<file path="src/rtl/xor_pkg.sv">
`default_nettype none
// ============================================================================
//  Module      : xor_pkg
//  Description : Shared constants and types for the 32-bit XOR unit and its
//                popcount helper.
//  Revision    : 1.0 - initial release
// ============================================================================
package xor_pkg;

    localparam int WIDTH_DEFAULT = 32;
    localparam int HD_W          = $clog2(WIDTH_DEFAULT + 1);

    // Native operand word at the default width
    typedef logic [WIDTH_DEFAULT-1:0] word_t;

endpackage : xor_pkg
`default_nettype wire

</file>
<file path="src/rtl/popcount32.sv">
`default_nettype none
// ============================================================================
//  Module      : popcount32
//  Description : Combinational popcount of a 32-bit word built as a balanced
//                pairwise adder tree (1 -> 2 -> 3 -> 4 -> 5 -> 6-bit sums).
//  Revision    : 1.0 - initial release
// ============================================================================
module popcount32 (
    input  logic [31:0] i_bits,
    output logic [5:0]  o_count
);

    // Each level halves the node count and widens each partial sum by one
    // bit, so no level can overflow.
    logic [1:0] w_s1 [0:15];
    logic [2:0] w_s2 [0:7];
    logic [3:0] w_s3 [0:3];
    logic [4:0] w_s4 [0:1];

    for (genvar i = 0; i < 16; i++) begin : g_lvl1
        assign w_s1[i] = {1'b0, i_bits[2*i]} + {1'b0, i_bits[2*i+1]};
    end

    for (genvar i = 0; i < 8; i++) begin : g_lvl2
        assign w_s2[i] = {1'b0, w_s1[2*i]} + {1'b0, w_s1[2*i+1]};
    end

    for (genvar i = 0; i < 4; i++) begin : g_lvl3
        assign w_s3[i] = {1'b0, w_s2[2*i]} + {1'b0, w_s2[2*i+1]};
    end

    for (genvar i = 0; i < 2; i++) begin : g_lvl4
        assign w_s4[i] = {1'b0, w_s3[2*i]} + {1'b0, w_s3[2*i+1]};
    end

    assign o_count = {1'b0, w_s4[0]} + {1'b0, w_s4[1]};

endmodule : popcount32
`default_nettype wire

</file>
<file path="src/rtl/xor_gate_32bit.sv">
`default_nettype none
// ============================================================================
//  Module      : xor_gate_32bit
//  Description : Bitwise XOR with a zero-latency combinational output and a
//                one-cycle registered path carrying the XOR word, its Hamming
//                weight and an all-zero (a == b) flag.
//  Revision    : 1.0 - initial release
// ============================================================================
module xor_gate_32bit
    import xor_pkg::*;
#(
    parameter int WIDTH = WIDTH_DEFAULT
) (
    input  logic                         clk,
    input  logic                         rst,
    input  logic [WIDTH-1:0]             a,
    input  logic [WIDTH-1:0]             b,
    input  logic                         in_valid,
    output logic [WIDTH-1:0]             y,
    output logic                         out_valid,
    output logic [WIDTH-1:0]             y_q,
    output logic [$clog2(WIDTH+1)-1:0]   hd_q,
    output logic                         zero_q
);

    localparam int c_HD_W   = $clog2(WIDTH + 1);
    // Operands wider than 32 bits are split into 32-bit chunks, each with its
    // own popcount tree; at the default width this is a single instance.
    localparam int c_NCHUNK = (WIDTH + 31) / 32;
    localparam int c_PAD_W  = c_NCHUNK * 32;

    logic [WIDTH-1:0]   w_y;
    logic [c_PAD_W-1:0] w_y_pad;
    logic [5:0]         w_cnt [0:c_NCHUNK-1];
    logic [c_HD_W-1:0]  w_hd;
    logic               w_zero;

    logic               r_valid;
    logic [WIDTH-1:0]   r_y;
    logic [c_HD_W-1:0]  r_hd;
    logic               r_zero;

    // Pure bitwise XOR: an X on one input bit only affects that output bit.
    assign w_y = a ^ b;
    assign y   = w_y;

    // Zero-extend to a whole number of chunks; padding bits add nothing.
    assign w_y_pad = c_PAD_W'(w_y);

    for (genvar c = 0; c < c_NCHUNK; c++) begin : g_chunk
        popcount32 u_popcount (
            .i_bits  (w_y_pad[32*c +: 32]),
            .o_count (w_cnt[c])
        );
    end

    // Combine chunk counts; total never exceeds WIDTH so c_HD_W bits suffice.
    always_comb begin
        w_hd = '0;
        for (int c = 0; c < c_NCHUNK; c++) begin
            w_hd = w_hd + c_HD_W'(w_cnt[c]);
        end
    end

    assign w_zero = ~|w_y;

    // Single result stage: reset wins over capture, idle cycles hold data.
    always_ff @(posedge clk) begin
        if (rst) begin
            r_valid <= 1'b0;
            r_y     <= '0;
            r_hd    <= '0;
            r_zero  <= 1'b0;
        end else begin
            r_valid <= in_valid;
            if (in_valid) begin
                r_y    <= w_y;
                r_hd   <= w_hd;
                r_zero <= w_zero;
            end
        end
    end

    assign out_valid = r_valid;
    assign y_q       = r_y;
    assign hd_q      = r_hd;
    assign zero_q    = r_zero;

endmodule : xor_gate_32bit
`default_nettype wire

</file>
<file path="config.mk">
export PLATFORM = ihp-sg13g2
export DESIGN_NAME = xor_gate_32bit
export DESIGN_NICKNAME = d
export VERILOG_FILES = /design/src/rtl/xor_pkg.sv /design/src/rtl/popcount32.sv /design/src/rtl/xor_gate_32bit.sv
export SDC_FILE = /design/constraint.sdc
export NUM_CORES = 1
export LEC_CHECK = 0
export ABC_CLOCK_PERIOD_IN_PS = 3180
export BUFFER_PORTS_ARGS = -buffer_cell sg13g2_buf_2
export CORE_MARGIN = 20
export CORE_UTILIZATION = 40
export DETAILED_ROUTE_END_ITERATION = 8
export MAX_ROUTING_LAYER = Metal4
export PLACE_DENSITY_LB_ADDON = 0.2
export SKIP_LAST_GASP = 1
export SYNTH_ARGS = -nofsm -noshare
export SYNTH_HDL_FRONTEND = slang
export SYNTH_HIERARCHICAL = 1
export SYNTH_SLANG_ARGS = --single-unit
</file>
<file path="constraint.sdc">
create_clock -name clk -period 3.18 [get_ports clk]
set_clock_uncertainty 0.2 [all_clocks]
set_input_delay 0.477 -clock clk [delete_from_list [all_inputs] [get_ports clk]]
set_output_delay 0.477 -clock clk [all_outputs]
set_load 0.01 [all_outputs]
</file>
After elaboration in Yosys (flattened, before gate mapping). Index checks and enable logic that the tools add are counted.

$add $sub $neg: 31. Bitwise gates (word level): 1. Reductions and logical operators: 2.

Operators by type and width (count): 1-bit by 1-bit adder with 2-bit output (16); 32-bit OR reduction (1); 32-bit XOR (1); 2-bit by 2-bit adder with 3-bit output (8); 3-bit by 3-bit adder with 4-bit output (4); 4-bit by 4-bit adder with 5-bit output (2); 5-bit by 5-bit adder with 6-bit output (1); 1-bit zero test (1).

Register bits after elaboration: 40. Input bits: 67. Output and inout bits: 72. Word-level logic and storage cells: 38.

Longest topological paths before layout. Gate-level depths: netlist of run 1.

Depth after elaboration: 6. Mapped depth: 18. Mapped depth without buffers: 16.

Modules after synthesis. Netlist of run 1, hierarchy kept.

Modules (own cells, without submodules): xor_gate_32bit (times used 1, cells an instance 215, area an instance 3654.2 um^2, sequential area each 1959.6 um^2); popcount32 (times used 1, cells an instance 289, area an instance 3006.2 um^2, sequential area each 0.0 um^2).

Worst setup path after synthesis of run 1. OpenSTA, ideal clock, no wires.

Kind: input to register. Start: input port a[27]. End: register r_hd[3], in the netlist hd_q[3]. Library setup time: 0.126 ns. Arrival: 3.182 ns. Required time: 2.854 ns. Setup slack: -0.328 ns. Stages on the path: 16. Buffers on the path: 0. Cells stage by stage: xor2_1 -> xnor2_1 -> xnor2_1 -> xnor2_1 -> or3_2 -> a21oi_1 -> or4_1 -> a21oi_1 -> xnor2_1 -> a221oi_1 -> nor4_2 -> mux2_1 -> or4_1 -> nand4_1 -> nand2_1 -> a21oi_1.

RTL lines: from (decl) (RTL line xor_gate_32bit.sv:16) `input logic [WIDTH-1:0] a,`; to (signal assigned) (RTL line xor_gate_32bit.sv:78) `r_hd <= w_hd;`; to (decl) (RTL line xor_gate_32bit.sv:40) `logic [c_HD_W-1:0] r_hd;`.

==> flow_metrics.env, run 1 <==
export IMPL_status="complete, no violations"
export IMPL_clock_path_buffers=2
export IMPL_drt_pass1_iterations=4
export IMPL_grt_pass1_wl_um=28200
export IMPL_cp_arrival_ns=2.97
export IMPL_vias=4341
export IMPL_drive_above_1_share=0.219
export IMPL_drv_fanout=0
export IMPL_grt_max_degree=9
export IMPL_via_per_inst=5.54
export IMPL_critPathMostFrequentCell="xnor2_1"
export IMPL_num_rows=33
export IMPL_crit_type="primary input to register"
export IMPL_cts_tree="built"
export IMPL_grt_pass1_vias=4252
export IMPL_slowest_stage="and4_1"
export IMPL_gp_congestion=0.740
export IMPL_grt_usage=0.121
export IMPL_antenna_found_initial=0
export IMPL_ys_top_cells_by_count="nor2_1, a21oi_1, nor2b_1"
export IMPL_nets=853
export IMPL_fin_crit_ns=3.07
export IMPL_drt_wl_total_um=19000
export IMPL_die_y_um=169
export IMPL_antenna_cells=0
export IMPL_postRouteAntennaNets=0
export IMPL_finalPower_mw=3.50
export IMPL_synth_area_leader_cell="dfrbpq_1"
export IMPL_fmax_ghz=0.326
export IMPL_start_util=0.415
export IMPL_period_share=0.964
export IMPL_finalNonFillerCells=784
export IMPL_synth_area_leaders="dfrbpq_1, xnor2_1, xor2_1"
export IMPL_power_density_mw_per_mm2=382
export IMPL_syn_inst=504
export IMPL_hpwl_um=15700
export IMPL_synth_avg_cell_area_um2=13.2
export IMPL_cap_violations=0
export IMPL_path_clk_slew_ns=0.04
export IMPL_crit_required_ns=3.08
export IMPL_hold_path_class="register to register"
export IMPL_drt_iter0_drc=267
export IMPL_use_metal3=0.129
export IMPL_path_max_fanout=7
export IMPL_synth_yosys_seq_area_share=0.294
export IMPL_n_fill_cell=964
export IMPL_setup_violations=0
export IMPL_cts_sinks=40
export IMPL_h_tree_depth=3
export IMPL_top_usage_layer="Metal2"
export IMPL_maxSlewViolCount=0
export IMPL_ys_ff_latch=40
export IMPL_taps=0
export IMPL_synth_most_common_cell="nor2_1"
export IMPL_yosysWarnings=4
export IMPL_max_slew_margin_rel=0.839
export IMPL_dieArea_mm2=0.0286
export IMPL_grt_setup_unrepaired="yes"
export IMPL_path_cells="buf_16 > xor2_1 > xnor2_1 > buf_8 > mux2_2 > a22oi_1 > and4_1 > mux2_1 > a22oi_1 > xnor2_1 > xnor2_1 > buf_1 > a221oi_1 > nor4_2 > mux2_1 > or4_1 > nand4_1 > nand2_1 > a21oi_1"
export IMPL_worst_slew_pin_slew_ns=0.405
export IMPL_metal4_usage=0
export IMPL_ios=139
export IMPL_yosys_area_top_type_share=0.294
export IMPL_power_leakage_nw=471
export IMPL_synthDistinctLibCells=33
export IMPL_remaining_drc_errors=0
export IMPL_hold_violations=0
export IMPL_numCtsBuffers=9
export IMPL_placed_cells=753
export IMPL_syn2layout_area_growth_pct=37.6
export IMPL_coreArea_mm2=0.0160
export IMPL_ys_flop_type="dfrbpq_1"
export IMPL_vdd_ir_drop_max_uv=12000
export IMPL_synthesis_area_mm2=0.00666
export IMPL_start_kind="primary input"
export IMPL_crit_path_end_kind="register"
export IMPL_cts_root_buf="buf_4"
export IMPL_cpPeakStageDelay_ns=0.22
export IMPL_grt_overflow=0
export IMPL_metal2_usage=0.230
export IMPL_wl_per_cell_um=24.2
export IMPL_clk_latency_ns=0.23
export IMPL_port_buffers=138
export IMPL_chipWidth_um=169
==> registers in the layout (all words and copies together), names as in the netlist <==
signal	flops
zero_q	1
hd_q	6
out_valid	1
y_q	32
==> layout by cell type (no fill, tap or decap), drive strengths merged, types with 7 or more instances in the layout <==
cell	n
a21o	8
a21oi	62
a221oi	8
and2	17
buf	262
dfrbpq	40
inv	7
mux2	8
nand2	31
nand2b	19
nand3	8
nor2	68
nor2b	45
nor3	7
nor4	16
o21ai	24
tiehi	40
xnor2	43
xor2	41
==> metal layers <==
metal,wire length [um],share of wire,vias up
Metal3,7750,0.41,120
Metal4,670,0.035,0
Metal5,0,0,-
Metal2,10500,0.56,1947
Metal1,-,-,2274
==> worst paths after layout <==
path,startpoint,endpoint,slack [ns],cells after the start
min,hd_q[2],hd_q[2],0.11,2
min reg2reg,hd_q[2],hd_q[2],0.11,2
max,a[27],hd_q[3],0.11,19
max reg2reg,y_q[6],y_q[6],2.42,3
==> area by class of cell <==
| class | count | area [um^2] | area share |
|---|---|---|---|
| Multi-Input combinational cell | 435 | 4520 | 0.494 |
| Timing Repair Buffer | 253 | 2220 | 0.243 |
| Sequential cell | 40 | 1960 | 0.214 |
| Tie cell | 40 | 290 | 0.0317 |
| Clock buffer | 9 | 131 | 0.0143 |
| Inverter | 7 | 38.1 | 0.00416 |
==> where the power goes <==
| group | switching [mW] | total [mW] | internal, mW |
|---|---|---|---|
| clock network | 0.130 | 0.235 | 0.104 |
| registers | 0.0126 | 0.761 | 0.748 |
| logic | 1.30 | 2.50 | 1.20 |
| total | 1.44 | 3.50 | 2.05 |
==> kinds of logic (layout without fill, tap and decap cells) <==
group                  Yosys count  in the layout  share of synthesized area
AO/OA/AOI/OAI                  108            108                      0.160
XOR/XNOR                        84             84                      0.183
buffers and inverters           28            269                     0.0297
flip-flops                      40             40                      0.294
multiplexers                     8              8                     0.0221
other                            1             40                    0.00109
AND/OR/NAND/NOR                235            235                      0.310
==> critical path: cells and delay by family <==
kind	cells	cell delay [ns]
mux	3	0.59
compound gates	4	0.38
xor+xnor	4	0.55
simple gates	5	0.69
buf+inv	3	0.27
==> what timing repair did <==
action                     CTS  global route
setup buffers                0            22
setup endpoints to repair    0             4
gates resized for setup      0            10
hold buffers                 0             0
==> metrics by stage <==
stage	setup TNS, ns	hold slack, ns	instance area (um^2)	utilization	worst slack [ns]
finish	0	0.108	9160	0.571	0.113
global route	-0.159	0.133	9160	0.571	-0.0807
CTS	0	0.111	8870	0.553	0.0401
detailed placement	-0.638	0.0979	8740	0.545	-0.184
global placement	-0.250	0.0971	8740	0.545	-0.0768
floorplan	-0.742	0.109	6960	-	-0.251
Power figures use the tool's default switching activity.
==> run 2: changes to the inputs <==
--- a/config.mk
+++ b/config.mk
@@ -8,7 +8,8 @@
 export ABC_CLOCK_PERIOD_IN_PS = 3180
 export BUFFER_PORTS_ARGS = -buffer_cell sg13g2_buf_2
 export CORE_MARGIN = 20
-export CORE_UTILIZATION = 40
+export CORE_UTILIZATION = 49
+export CTS_BUF_LIST = sg13g2_buf_2
 export DETAILED_ROUTE_END_ITERATION = 8
 export MAX_ROUTING_LAYER = Metal4
 export PLACE_DENSITY_LB_ADDON = 0.2
==> run 2 against run 1 <==
Non-clock buffer count is 11 lower. Power is 3.1% lower. Combinational power decreased by 2%. Critical path depth rose by 2. Clock power down 26%. Critical path type unchanged. Critical endpoint unchanged. Largest power group unchanged.
==> flow_metrics.env, run 2 (synthesis gave the netlist of run 1 again) <==
export IMPL_metal3_length_um=6990
export IMPL_final_common_cell="buf_2"
export IMPL_clock_path_buffers=2
export IMPL_fmax_ghz=0.325
export IMPL_via_per_inst=5.58
export IMPL_fin_crit_ns=3.08
export IMPL_dp_slack_ns=-0.165
export IMPL_chipWidth_um=157
export IMPL_cts_tree="built"
export IMPL_power_density_mw_per_mm2=379
export IMPL_start_util=0.506
export IMPL_hold_path_class="register to register"
export IMPL_nets=842
export IMPL_path_max_fanout=4
export IMPL_hpwl_um=15100
export IMPL_holdBufCountCts=0
export IMPL_grt_pass1_wl_um=27600
export IMPL_remaining_drc_errors=0
export IMPL_cts_sinks=40
export IMPL_ios=139
export IMPL_n_fill_cell=685
export IMPL_drt_pass1_iterations=4
export IMPL_status="complete, no violations"
export IMPL_period_share=0.968
export IMPL_r2r_setup_slack_ns=2.43
export IMPL_h_tree_depth=3
export IMPL_num_rows=30
export IMPL_timing_final_ws_setup_ns=0.103
export IMPL_design_area_mm2=0.00894
export IMPL_grt_overflow=0
export IMPL_antenna_cells=0
export IMPL_hold_violations=0
export IMPL_reg2reg_to="y_q[2]"
export IMPL_postRouteAntennaNets=0
export IMPL_place_area_mm2=0.00878
export IMPL_layout_cells_most_common_list="buf_2, buf_1, nor2_1, a21oi_1, nor2b_1"
export IMPL_gp_congestion=0.748
export IMPL_r2r_start="y_q[2]"
export IMPL_wl_metal2_um=9930
export IMPL_cts_root_buf="buf_2"
export IMPL_syn2layout_area_growth_pct=34.3
export IMPL_dieArea_mm2=0.0245
export IMPL_crit_type="primary input to register"
export IMPL_vdd_ir_drop_max_uv=13400
export IMPL_path_clk_slew_ns=0.07
export IMPL_grt_usage=0.136
export IMPL_crit_path_end_kind="register"
export IMPL_drv_fanout=0
export IMPL_drive_above_1_share=0.220
export IMPL_wl_metal4_um=792
export IMPL_coreArea_mm2=0.0132
export IMPL_start_kind="primary input"
export IMPL_max_slew_margin_rel=0.821
export IMPL_min_to="hd_q[0]"
export IMPL_setup_violations=0
export IMPL_largest_reg_flops=32
export IMPL_cap_violations=0
export IMPL_worst_slew_pin_slew_ns=0.448
export IMPL_drt_iter0_drc=260
export IMPL_cp_arrival_ns=3.00
export IMPL_crit_required_ns=3.11
export IMPL_worstHoldPathCells=2
export IMPL_clk_latency_ns=0.25
export IMPL_drt_wl_total_um=17700
export IMPL_worstHoldStart="hd_q[0]"
export IMPL_vias=4312
export IMPL_wl_per_cell_um=22.9
export IMPL_die_y_um=157
export IMPL_port_buffers=138
export IMPL_taps=0
export IMPL_grt_pass1_vias=4334
export IMPL_reg2regPathDepth=3
export IMPL_grt_max_degree=9
export IMPL_power_leakage_nw=315
export IMPL_numCtsBuffers=9
export IMPL_antenna_found_initial=0
export IMPL_maxSlewViolCount=0
export IMPL_final_util=0.679
run 2: cell types whose count changed in the layout (fill, tap and decap cells not counted), sizes merged:
| cell | before | now |
|---|---|---|
| buf | 262 | 251 |
run 2: cell type report:
type	count	area, um^2	share of cell area
Tie cell	40	290	0.0325
Sequential cell	40	1960	0.219
Inverter	7	38.1	0.00426
Clock buffer	9	81.6	0.00913
Timing Repair Buffer	242	2040	0.228
Multi-Input combinational cell	435	4530	0.507
run 2: worst max-delay path by stage:
stage,start,to,slack [ns],cells past startpoint
6_report,a[25],hd_q[3],0.10,21
5_1_grt,a[21],hd_q[5],-0.03,19
4_1_cts,a[27],hd_q[3],0.11,19
3_5_place_dp,a[27],hd_q[3],-0.16,19
3_3_place_gp,a[27],hd_q[4],-0.01,19
2_1_floorplan,b[25],hd_q[3],-0.25,16
run 2: metrics by stage:
stage / total power [mW] / setup TNS (ns) / cells / hold WS (ns)
4_1_cts: 3.32 / 0 / 765 / 0.121
6_report: 3.39 / 0 / 773 / 0.122
3_3_place_gp: 3.04 / -0.0160 / 756 / 0.0936
2_1_floorplan: 2.46 / -0.742 / 543 / 0.109
5_1_grt: 3.64 / -0.0425 / 773 / 0.135
3_5_place_dp: 3.14 / -0.577 / 756 / 0.100
run 2: routing by layer:
| layer | vias up | share of wire | track usage |
|---|---|---|---|
| Metal5 | - | 0 | - |
| Metal4 | 0 | 0.045 | 0.00378 |
| Metal3 | 138 | 0.39 | 0.143 |
| Metal1 | 2250 | - | - |
| Metal2 | 1924 | 0.56 | 0.258 |
run 2: critical path: stages:
cell and delay, ns:
buf_2 0.06, xor2_1 0.15, xnor2_1 0.15, buf_2 0.14
xnor2_1 0.11, buf_2 0.12, a22oi_1 0.08, and4_1 0.22
mux2_1 0.18, a22oi_1 0.12, xnor2_1 0.13, xnor2_1 0.16
buf_2 0.13, xnor2_1 0.10, o21ai_1 0.11, buf_1 0.09
and2_1 0.08, or4_1 0.20, nand4_1 0.04, nand2_1 0.07
a21oi_2 0.08
run 2: timing repair:
| item | in CTS | in global routing |
|---|---|---|
| setup buffers | 0 | 8 |
| gates resized for setup | 0 | 6 |
| endpoints found under the setup margin | 0 | 4 |
run 2: where the power goes:
part / internal (mW) / total (mW) / switching (mW)
logic: 1.17 / 2.46 / 1.28
clock network: 0.0561 / 0.173 / 0.117
registers: 0.744 / 0.757 / 0.0133
==> run 3: changes to the inputs <==
--- a/config.mk
+++ b/config.mk
@@ -8,7 +8,7 @@
 export ABC_CLOCK_PERIOD_IN_PS = 3180
 export BUFFER_PORTS_ARGS = -buffer_cell sg13g2_buf_2
 export CORE_MARGIN = 20
-export CORE_UTILIZATION = 49
+export CORE_UTILIZATION = 45
 export CTS_BUF_LIST = sg13g2_buf_2
 export DETAILED_ROUTE_END_ITERATION = 8
 export MAX_ROUTING_LAYER = Metal4
==> run 3 against run 2 <==
Die area rose by 6.6%. Cell count rose by 1.0%. Fmax fell by 0.53%. Global-route usage fell by 0.51 points. Critical path depth fell by 2. First-iteration DRC count fell by 5.0%. Setup slack got worse by 0.017 ns. Worst hold slack got worse by 0.0064 ns. Wire length rose by 2.3%. Sequential cell count did not move. Critical path type unchanged. Via count fell by 1.7%.
==> flow_metrics.env, run 3 (synthesis gave the netlist of run 1 again) <==
export IMPL_numCtsBuffers=9
export IMPL_dieArea_mm2=0.0261
export IMPL_drive_above_1_share=0.218
export IMPL_regArea_mm2=0.00196
export IMPL_path_clk_slew_ns=0.06
export IMPL_worst_slew_pin_slew_ns=0.410
export IMPL_remaining_drc_errors=0
export IMPL_power_leakage_nw=364
export IMPL_hpwl_um=15600
export IMPL_worstSetupStartpoint="b[27]"
export IMPL_postRouteAntennaNets=0
export IMPL_start_kind="primary input"
export IMPL_p_sw_mw=1.43
export IMPL_ios=139
export IMPL_timing_final_ws_setup_ns=0.0862
export IMPL_maxSlewViolCount=0
export IMPL_vias=4240
export IMPL_taps=0
export IMPL_path_max_fanout=6
export IMPL_fmax_ghz=0.323
export IMPL_drt_iter0_drc=247
export IMPL_wl_metal2_um=10600
export IMPL_status="complete, no violations"
export IMPL_final_common_cell="buf_2"
export IMPL_num_rows=31
export IMPL_port_buffers=138
export IMPL_r2r_start="y_q[17]"
export IMPL_final_util=0.640
export IMPL_crit_required_ns=3.11
export IMPL_crit_path_end_kind="register"
export IMPL_crit_type="primary input to register"
export IMPL_grt_overflow=0
export IMPL_drt_pass1_iterations=4
export IMPL_dr_max_layer_used="Metal4"
export IMPL_wl_per_cell_um=23.2
export IMPL_cts_sinks=40
export IMPL_nets=850
export IMPL_fin_crit_ns=3.09
export IMPL_dp_slack_ns=-0.180
export IMPL_grt_pass1_wl_um=28400
export IMPL_syn2layout_area_growth_pct=36.8
export IMPL_multi_input_area_mm2=0.00453
export IMPL_cts_tree="built"
export IMPL_comb_power_share=0.731
export IMPL_p_sw_frac=0.415
export IMPL_finalPower_mw=3.45
export IMPL_largest_reg_flops=32
export IMPL_gp_congestion=0.734
export IMPL_clk_latency_ns=0.25
export IMPL_die_y_um=162
export IMPL_cap_violations=0
export IMPL_wl_metal4_um=555
export IMPL_grt_max_degree=9
export IMPL_antenna_found_initial=0
export IMPL_p_int_mw=2.02
export IMPL_drv_fanout=0
export IMPL_power_density_mw_per_mm2=379
export IMPL_chipWidth_um=162
export IMPL_period_share=0.973
export IMPL_via_per_inst=5.43
export IMPL_max_slew_margin_rel=0.836
export IMPL_clock_power_share=0.049
export IMPL_hold_violations=0
export IMPL_hold_path_class="register to register"
export IMPL_worstHoldStart="hd_q[1]"
export IMPL_n_fill_cell=811
export IMPL_cts_root_buf="buf_2"
export IMPL_coreArea_mm2=0.0142
export IMPL_grt_pass1_vias=4317
export IMPL_grt_setup_unrepaired="yes"
export IMPL_vdd_ir_drop_max_uv=10700
export IMPL_drt_wl_total_um=18100
export IMPL_antenna_cells=0
export IMPL_grt_usage=0.131
export IMPL_clock_path_buffers=2
export IMPL_layout_cells_most_common_list="buf_2, buf_1, nor2_1, a21oi_1"
export IMPL_h_tree_depth=3
export IMPL_seq_power_share=0.220
export IMPL_cp_arrival_ns=3.03
export IMPL_finalHoldWorstSlack_ns=0.116
export IMPL_setup_violations=0
export IMPL_metal3_length_um=7020
export IMPL_start_util=0.468
## run 3: cell types whose count changed in the layout (fill, tap and decap cells not counted), sizes merged
cell  previous run  this run
buf            251       259
## run 3: final timing paths
| check | endpoint | slack (ns) | depth (start not counted) |
|---|---|---|---|
| max | hd_q[3] | 0.09 | 19 |
| min | hd_q[1] | 0.12 | 2 |
| max reg2reg | y_q[17] | 2.44 | 3 |
| min reg2reg | hd_q[1] | 0.12 | 2 |
## run 3: layout make-up
type,count,share of cell area
Tie cell,40,0.0319
Timing Repair Buffer,250,0.242
Inverter,7,0.00418
Multi-Input combinational cell,435,0.498
Sequential cell,40,0.215
Clock buffer,9,0.00896
## run 3: power groups by stage
stage / Sequential (mW) / Combinational, mW / Clock (mW)
4_1_cts: 0.758 / 2.44 / 0.176
3_3_place_gp: 0.769 / 2.32 / 0
6_report: 0.758 / 2.52 / 0.170
3_5_place_dp: 0.771 / 2.43 / 0
5_1_grt: 0.759 / 2.78 / 0.196
2_1_floorplan: 0.776 / 1.68 / 0
## run 3: critical path: stages
cell	delay, ns
buf_8	0.05
xor2_1	0.15
xnor2_1	0.16
buf_2	0.15
mux2_2	0.19
a22oi_1	0.09
and4_1	0.22
mux2_1	0.18
a22oi_1	0.12
xnor2_1	0.13
xnor2_1	0.15
buf_2	0.14
nor2b_2	0.04
nor4_2	0.17
mux2_1	0.22
or4_1	0.21
nand4_1	0.05
nand2_1	0.06
a21oi_1	0.07
## run 3: layer usage
| metal | track usage | vias to the layer above |
|---|---|---|
| Metal4 | 0.00122 | 0 |
| Metal1 | - | 2267 |
| Metal5 | - | - |
| Metal3 | 0.133 | 127 |
| Metal2 | 0.257 | 1846 |
## run 3: what timing repair did
| action | in CTS | in global routing |
|---|---|---|
| setup endpoints to repair | 0 | 4 |
| hold buffers | 0 | 0 |
| setup buffers | 0 | 8 |
| gates resized for setup | 0 | 11 |
## run 3: through the flow
stage | setup TNS, ns | std cells | area (um^2)
detailed placement | -0.697 | 764 | 8860
finish | 0 | 781 | 9110
floorplan | -0.742 | 543 | 6960
global placement | -0.252 | 764 | 8860
global route | -0.223 | 781 | 9110
CTS | 0 | 773 | 8940
